$ cat config.mk
export PLATFORM = ihp-sg13g2
export DESIGN_NAME = wdata_chan_subo_par
export DESIGN_NICKNAME = d
export VERILOG_FILES = /design/src/rtl/wdat_pkg.sv /design/src/rtl/wdat_line_buf.sv /design/src/rtl/wdata_chan_subo_par.sv
export SDC_FILE = /design/constraint.sdc
export NUM_CORES = 1
export LEC_CHECK = 0
export ABC_AREA = 1
export BUFFER_PORTS_ARGS = -buffer_cell sg13g2_buf_2
export CORE_ASPECT_RATIO = 0.9
export CORE_MARGIN = 20
export CORE_UTILIZATION = 55
export CTS_CLUSTER_SIZE = 4
export DETAILED_ROUTE_END_ITERATION = 7
export PLACE_DENSITY = 0.93
export SYNTH_ARGS = -nofsm -noshare
export SYNTH_HDL_FRONTEND = slang
export SYNTH_HIERARCHICAL = 1
export SYNTH_SLANG_ARGS = --single-unit
$ cat constraint.sdc
create_clock -name clk -period 1.4 [get_ports clk]
set_input_delay 0.21 -clock clk [delete_from_list [all_inputs] [get_ports clk]]
set_output_delay 0.21 -clock clk [all_outputs]
set_load 0.02 [all_outputs]
$ cat src/rtl/wdat_pkg.sv
// Shared state encodings and default geometry for the write-data line assembler.
package wdat_pkg;

   localparam int unsigned DefDw    = 32;
   localparam int unsigned DefBeats = 4;

   typedef enum logic [1:0] {
      StIdle = 2'b00,
      StBinp = 2'b01,
      StDrop = 2'b10,
      StHold = 2'b11
   } wdat_state_e;

endpackage

$ cat src/rtl/wdat_line_buf.sv
// Line buffer: BEATS slots of data plus byte mask, with clear-all and one-slot write.
module wdat_line_buf #(
   parameter int unsigned DW    = 32,
   parameter int unsigned BEATS = 4,
   parameter int unsigned CW    = $clog2(BEATS)
) (
   input  logic                  clk,
   input  logic                  rst,
   input  logic                  clr_i,
   input  logic                  we_i,
   input  logic [CW-1:0]         idx_i,
   input  logic [DW-1:0]         data_i,
   input  logic [DW/8-1:0]       strb_i,
   output logic [DW*BEATS-1:0]   line_data_o,
   output logic [DW/8*BEATS-1:0] line_mask_o
);

   localparam int unsigned MW = DW / 8;

   logic [DW-1:0] data_q [BEATS];
   logic [DW-1:0] data_d [BEATS];
   logic [MW-1:0] mask_q [BEATS];
   logic [MW-1:0] mask_d [BEATS];

   always_comb begin
      for (int k = 0; k < BEATS; k++) begin
         data_d[k] = data_q[k];
         mask_d[k] = mask_q[k];
      end
      if (clr_i) begin
         for (int k = 0; k < BEATS; k++) begin
            data_d[k] = '0;
            mask_d[k] = '0;
         end
      end else if (we_i) begin
         data_d[idx_i] = data_i;
         mask_d[idx_i] = strb_i;
      end
   end

   always_ff @(posedge clk) begin
      if (rst) begin
         for (int k = 0; k < BEATS; k++) begin
            data_q[k] <= '0;
            mask_q[k] <= '0;
         end
      end else begin
         for (int k = 0; k < BEATS; k++) begin
            data_q[k] <= data_d[k];
            mask_q[k] <= mask_d[k];
         end
      end
   end

   always_comb begin
      line_data_o = '0;
      line_mask_o = '0;
      for (int k = 0; k < BEATS; k++) begin
         line_data_o[k*DW +: DW] = data_q[k];
         line_mask_o[k*MW +: MW] = mask_q[k];
      end
   end

endmodule

$ cat src/rtl/wdata_chan_subo_par.sv
// AXI W-channel burst assembler: collects beats into one line, drops overflow beats,
// and presents the line downstream with a valid/ready handshake.
module wdata_chan_subo_par
   import wdat_pkg::*;
#(
   parameter int unsigned DW    = DefDw,
   parameter int unsigned BEATS = DefBeats,
   parameter int unsigned CW    = $clog2(BEATS)
) (
   input  logic                  clk,
   input  logic                  rst,
   input  logic                  next_srq,
   input  logic                  wvalid,
   output logic                  wready,
   input  logic [DW-1:0]         wdata,
   input  logic [DW/8-1:0]       wstrb,
   input  logic                  wlast,
   output logic [DW*BEATS-1:0]   wdat_s_data,
   output logic [DW/8*BEATS-1:0] wdat_s_mask,
   output logic [CW:0]           wdat_s_beats,
   output logic                  wdat_s_valid,
   input  logic                  wdat_s_ready,
   output logic                  finish_swd,
   output logic                  werr
);

   localparam logic [CW:0] LastSlot = (CW+1)'(BEATS - 1);

   wdat_state_e state_q, state_d;
   logic [CW:0] cntr_q, cntr_d;
   logic        werr_q, werr_d;
   logic        buf_clr, buf_we;

   always_comb begin
      state_d      = state_q;
      cntr_d       = cntr_q;
      werr_d       = werr_q;
      buf_clr      = 1'b0;
      buf_we       = 1'b0;
      wready       = 1'b0;
      wdat_s_valid = 1'b0;
      finish_swd   = 1'b0;
      case (state_q)
         StIdle: begin
            if (next_srq) begin
               state_d = StBinp;
               cntr_d  = '0;
               buf_clr = 1'b1;
            end
         end
         StBinp: begin
            wready = 1'b1;
            if (wvalid) begin
               buf_we = 1'b1;
               cntr_d = cntr_q + 1'b1;
               if (wlast) begin
                  state_d = StHold;
               end else if (cntr_q == LastSlot) begin
                  state_d = StDrop;
               end
            end
         end
         StDrop: begin
            wready = 1'b1;
            if (wvalid) begin
               werr_d = 1'b1;
               if (wlast) begin
                  state_d = StHold;
               end
            end
         end
         StHold: begin
            wdat_s_valid = 1'b1;
            if (wdat_s_ready) begin
               finish_swd = 1'b1;
               if (next_srq) begin
                  state_d = StBinp;
                  cntr_d  = '0;
                  buf_clr = 1'b1;
               end else begin
                  state_d = StIdle;
               end
            end
         end
         default: state_d = StIdle;
      endcase
   end

   always_ff @(posedge clk) begin
      if (rst) begin
         state_q <= StIdle;
         cntr_q  <= '0;
         werr_q  <= 1'b0;
      end else begin
         state_q <= state_d;
         cntr_q  <= cntr_d;
         werr_q  <= werr_d;
      end
   end

   assign wdat_s_beats = cntr_q;
   assign werr         = werr_q;

   wdat_line_buf #(
      .DW    (DW),
      .BEATS (BEATS),
      .CW    (CW)
   ) u_line_buf (
      .clk         (clk),
      .rst         (rst),
      .clr_i       (buf_clr),
      .we_i        (buf_we),
      .idx_i       (cntr_q[CW-1:0]),
      .data_i      (wdata),
      .strb_i      (wstrb),
      .line_data_o (wdat_s_data),
      .line_mask_o (wdat_s_mask)
   );

endmodule
==> results of run 1 <==
-- synth_stat cells (4+ instances only) --
cell	number	share of area (%)
nor2_1	230	12
dfrbpq_1	150	53
buf_2	20	1.3
nand2_1	230	12
nor2_2	4	0.32
buf_4	13	1.4
nand3_1	42	2.8
a21oi_1	4	0.26
inv_1	81	3.2
nand2b_2	30	3.2
buf_8	12	2.1
nor2b_2	31	2.9
nor2b_1	9	0.59
nand2b_1	42	2.8
-- repair_timing --
| item | CTS | global route |
|---|---|---|
| endpoints found under the hold margin | 2 | 0 |
| hold buffers | 1 | 0 |
| pin swaps | 0 | 2 |
| setup buffers | 0 | 3 |
| gates resized for setup | 2 | 1 |
| setup endpoints to repair | 8 | 9 |
-- worst max-delay path: stages, from the launching register on --
cell	delay (ns)
dfrbpq_1	0.25
nand2_2	0.11
nor2_2	0.13
nand2_1	0.07
nor2_1	0.10
buf_4	0.16
buf_1	0.18
nand2_1	0.08
nand2_1	0.05
nor2_1	0.04
-- cell usage in the layout, fill, tap and decap left out, drive strengths merged --
master	instances
a21oi	4
buf	338
dfrbpq	150
dlygate4sd3	1
inv	94
nand2	233
nand2b	72
nand3	42
nand3b	1
nor2	234
nor2b	40
o21ai	3
tiehi	150
-- cell families (layout without fill, tap and decap cells) --
group	after synthesis	in the layout	share of synthesized area (%)
other	2	150	0.1052
buffers and inverters	135	433	9.253
AND/OR/NAND/NOR	622	622	36.95
AO/OA/AOI/OAI	7	7	0.4600
flip-flops	150	150	53.23
-- state kept, by name, indices dropped and copies added, names as in the netlist --
signal             cells
werr                   1
u_line_buf/mask_q     16
wdat_s_beats           3
state_q                2
u_line_buf/data_q    128
-- per-stage QoR --
step / power, µW / util [%] / setup TNS (ns) / cells
6_report: 12990 / 74.56 / 0 / 1362
5_1_grt: 13430 / 74.56 / 0 / 1362
4_1_cts: 13000 / 74.45 / 0 / 1359
3_5_place_dp: 8071 / 68.01 / -0.5479 / 1299
3_3_place_gp: 8009 / 67.98 / 0 / 1298
2_1_floorplan: 7558 / - / 0 / 1064
-- routing by layer --
layer | vias up | routed length (µm) | share of wire (%)
Metal1 | 3573 | - | -
Metal2 | 2949 | 16810 | 54
Metal3 | 188 | 13120 | 42
Metal4 | 0 | 1294 | 4.1
Metal5 | - | 0 | 0
-- final timing paths --
path,startpoint,endpoint,slack [ns],cells past startpoint
max,state_q[0],u_line_buf/data_q[1][14],0.11,9
max reg2reg,state_q[0],u_line_buf/data_q[1][14],0.11,9
min reg2reg,werr,werr,0.29,2
min,wdata[4],u_line_buf/data_q[3][4],0.04,3
-- report_power, final --
group	switching, µW	internal, µW
sequential	104	6130
combinational	996	844
clock	1510	3410
total	2610	10400
-- cell type report --
class / instances / area, µm² / area share, %
clock buffers: 49 / 1504 / 8.216
clock inverters: 10 / 54.43 / 0.2973
inverters: 84 / 466.3 / 2.547
multi-input cells: 629 / 5167 / 28.23
flip-flops and latches: 150 / 7348 / 40.14
tie cells: 150 / 1089 / 5.946
repair buffers: 290 / 2678 / 14.63
==> flow_summary_export.csv, run 1 <==
group,metric,value,unit
global_routing,antenna_found_initial,0,
yosys,ys.flop_type,"dfrbpq_1",
critical_path,arrival,1.54,ns
status,violations,"fanout limit",
timing,final.setup.worst_slack,0.1077,ns
global_routing,metal4_usage,0.7554,%
cells_and_area,design_area,18310,µm²
status,outcome,"complete, but fails checks",
critical_path,critPathKind,"register to register",
routing,wl_per_cell,22.93,µm
timing,max_clock_freq,0.7738,GHz
die,core,24550,µm²
routing,routed-via-count,6710,
clocking,htree_levels,5,
cells_and_area,area_delta_synth_final,32.62,%
critical_path,startpoint_type,"register",
timing,drv_fanout,1,
global_routing,metal3_usage,15.99,%
worst_hold_path,hold_path.class,"primary input to register",
timing,setup_violations,0,
placement,place_congestion,0.5606,
global_routing,grt_pass1_wl,47190,µm
yosys,ys_warn_count,4,
critical_path,worstSetupEndpointType,"register",
timing,hold_viol,0,
global_routing,grt_pass1_vias,6694,
die,nWellTaps,0,
run,drv_cap,0,
timing,slew_headroom,88.75,%
die,rows,39,
yosys,synth_sequential_area_ratio,53.23,%
cells_and_area,insertedDiodeCount,0,
power_and_ir_drop,ir_drop,11.84,mV
cells_and_area,nets,1396,
yosys,syn_area,13800,µm²
timing,whs,0.03881,ns
routing,drt_iter0_drc,439,
yosys,ys_seq_elements,150,
timing,drv_slew,0,
yosys,avgSynthCellArea,15.07,µm²
routing,wirelength,31220,µm
die,die_w,207.0,µm
placement,dpl.hpwl,24040,µm
placement,place_area,16700,µm²
power_and_ir_drop,p_per_area,709.4,nW/µm²
timing,finClkSkew,0.005302,ns
global_routing,use_metal2,26.55,%
cells_and_area,nFillCells,1080,
placement,io_buffers,192,
yosys,synthDistinctLibCells,22,
clocking,cts_sinks,150,
die,die_area,39390,µm²
power_and_ir_drop,p_leak,0.5277,µW
clocking,cts_root_buf,"buf_8",
clocking,insertion_delay,0.37,ns
routing,via_per_inst,4.927,
timing,tightest_slew,0.2822,ns
yosys,syn_inst,916,
timing,rsz0062_at_grt,"no",
global_routing,grtUsageTotal,10.52,%
die,chipHeight,190.3,µm
cells_and_area,drive_gt1_share,24.89,%
die,io_pins,193,
timing,period_minus_slack,1.292,ns
clocking,cts_buffers,49,
global_routing,grt.overflow.total,0,
die,start_util,56.22,%
clocking,path_clk_slew,0.03,ns
global_routing,grt.busiest_layer,"Metal2",
clocking,clock_path_buffers,3,
placement,dpl_worst_slack,-0.08018,ns
routing,postRouteAntennaNets,0,
routing,drc,0,
clocking,cts_tree,"done",
routing,first_pass_iters,5,
critical_path,path_max_fanout,8,
critical_path,cp_data_required_time,1.65,ns
timing,timing.final.crit_share,92.30,%
global_routing,grt_max_degree,17,
No activity file was read; power rests on OpenSTA's default activity.
==> run 2, diff against run 1 <==
Settings changed: REMOVE_ABC_BUFFERS set to 1.
==> flow_summary_export.csv, run 2 (synthesis gave the netlist of run 1 again) <==
group,metric,value,unit
critical_path,arrival,1.52,ns
die,rows,39,
placement,place_congestion,0.5486,
cells_and_area,area_delta_synth_final,33.32,%
critical_path,path_max_fanout,8,
timing,fin_tns_setup,0,ns
critical_path,startpoint_type,"register",
cells_and_area,drive_gt1_share,26.41,%
status,outcome,"complete, but fails checks",
power_and_ir_drop,internal_power,10380,µW
power_and_ir_drop,p_per_area,705.4,nW/µm²
run,drv_cap,0,
routing,wirelength,31370,µm
cells_and_area,insertedDiodeCount,0,
timing,final.setup.worst_slack,0.1214,ns
cells_and_area,regMostFlops,"u_line_buf/data_q",
clocking,cts_sinks,150,
die,die_area,39390,µm²
critical_path,r2r_start,"state_q[1]",
placement,io_buffers,192,
clocking,cts_root_buf,"buf_8",
routing,drt_iter0_drc,367,
critical_path,r2r-end,"u_line_buf/data_q[3][22]",
global_routing,grt_pass1_wl,47480,µm
power_and_ir_drop,pwr-share-clk,37.8,%
timing,setup_violations,0,
cells_and_area,nets,1401,
routing,first_pass_iters,5,
cells_and_area,mostFrequentLayoutCells,"nor2_1 (230), nand2_1 (230), buf_2 (214), tiehi (150), dfrbpq_1 (148)",
die,die_w,207.0,µm
timing,max_clock_freq,0.7821,GHz
global_routing,grt_max_degree,17,
routing,postRouteAntennaNets,0,
routing,routed-via-count,6735,
timing,drv_fanout,1,
timing,slew_headroom,92.62,%
power_and_ir_drop,p_switching,2603,µW
routing,drc,0,
critical_path,worstSetupEndpointType,"register",
clocking,htree_levels,5,
die,nWellTaps,0,
global_routing,grt.overflow.total,0,
routing,via_per_inst,4.927,
worst_hold_path,hold_path.class,"primary input to register",
critical_path,cp_data_required_time,1.64,ns
status,violations,"fanout limit",
timing,period_minus_slack,1.279,ns
timing,finClkSkew,0.006664,ns
global_routing,antenna_found_initial,0,
cells_and_area,regArea,7352,µm²
die,core,24550,µm²
die,start_util,56.22,%
clocking,cts_tree,"done",
power_and_ir_drop,pwr-share-comb,14.2,%
timing,timing.final.crit_share,91.33,%
clocking,clock_path_buffers,3,
critical_path,crit_start,"state_q[1]",
clocking,cts_buffers,49,
critical_path,r2r_setup_slack,0.12,ns
timing,drv_slew,0,
clocking,insertion_delay,0.37,ns
critical_path,crit_end,"u_line_buf/data_q[3][22]",
cells_and_area,nFillCells,1057,
power_and_ir_drop,p_leak,0.5298,µW
cells_and_area,multiInputGateArea,5164,µm²
global_routing,grt_pass1_vias,6718,
placement,dpl_worst_slack,-0.01899,ns
power_and_ir_drop,netSwitchingFraction,20.05,%
die,chipHeight,190.3,µm
timing,hold_viol,0,
critical_path,critPathKind,"register to register",
timing,rsz0062_at_grt,"no",
cells_and_area,largest_reg_flops,128,
die,io_pins,193,
timing,tightest_slew,0.1851,ns
power_and_ir_drop,ir_drop,11.42,mV
global_routing,grtUsageTotal,10.57,%
critical_path,reg2regPathDepth,11,
placement,dpl.hpwl,24060,µm
routing,wl_per_cell,22.95,µm
power_and_ir_drop,pwr-share-seq,48.0,%
clocking,path_clk_slew,0.03,ns
==> run 2: repair_timing <==
action / in CTS / in global routing
pin swaps: 0 / 1
gates resized for setup: 1 / 10
endpoints found under the setup margin: 6 / 74
setup buffers: 0 / 3
endpoints found under the hold margin: 2 / 0
hold buffers: 1 / 0
==> run 2: worst max-delay path, stage by stage, from the launching register on <==
cell,delay (ns)
dfrbpq_2,0.20
inv_4,0.04
nand2_2,0.05
nor2_1,0.08
buf_2,0.13
nand3_1,0.11
buf_1,0.11
buf_4,0.10
buf_4,0.10
nand2b_1,0.05
nand2_1,0.07
nor2_1,0.09
==> run 2: worst min path at each step <==
stage	startpoint	to	slack [ns]	depth (start not counted)
floorplan	rst	wdat_s_beats[2]	0.26	1
global placement	werr	werr	0.28	2
detailed placement	werr	werr	0.29	2
CTS	wdata[9]	u_line_buf/data_q[2][9]	0.01	3
global route	wdata[19]	u_line_buf/data_q[2][19]	0.02	3
finish	wdata[19]	u_line_buf/data_q[3][19]	0.03	3
==> run 2: layout make-up <==
cell class              count  area share, %
clock inverters            10         0.2958
tie cells                 150          5.915
inverters                  84          2.534
clock buffers              49          8.173
repair buffers            295          15.07
multi-input cells         629          28.06
flip-flops and latches    150          39.95
==> run 2: per-layer routing <==
layer	track usage (%)	up-vias	wire, µm
Metal5	0	-	0
Metal2	27.70	2986	17490
Metal4	0	0	865
Metal1	-	3588	-
Metal3	15.84	161	13010
==> run 2: power groups by stage <==
stage,Combinational [µW],Sequential [µW],Clock [µW]
2_1_floorplan,1050,6370,0
5_1_grt,2000,6250,5150
4_1_cts,1810,6230,4940
3_5_place_dp,1790,6280,0
3_3_place_gp,1730,6270,0
6_report,1840,6240,4910
==> run 2: metrics by stage <==
stage | power, µW | cell area (µm²) | std cells | util, % | hold slack [ns]
floorplan | 7423 | 14070 | 1013 | - | 0.2627
global placement | 8002 | 16750 | 1303 | 68.20 | 0.2771
detailed placement | 8064 | 16750 | 1304 | 68.23 | 0.2893
CTS | 12980 | 18330 | 1364 | 74.65 | 0.01408
global route | 13400 | 18400 | 1367 | 74.95 | 0.01527
finish | 12980 | 18400 | 1367 | 74.95 | 0.03277
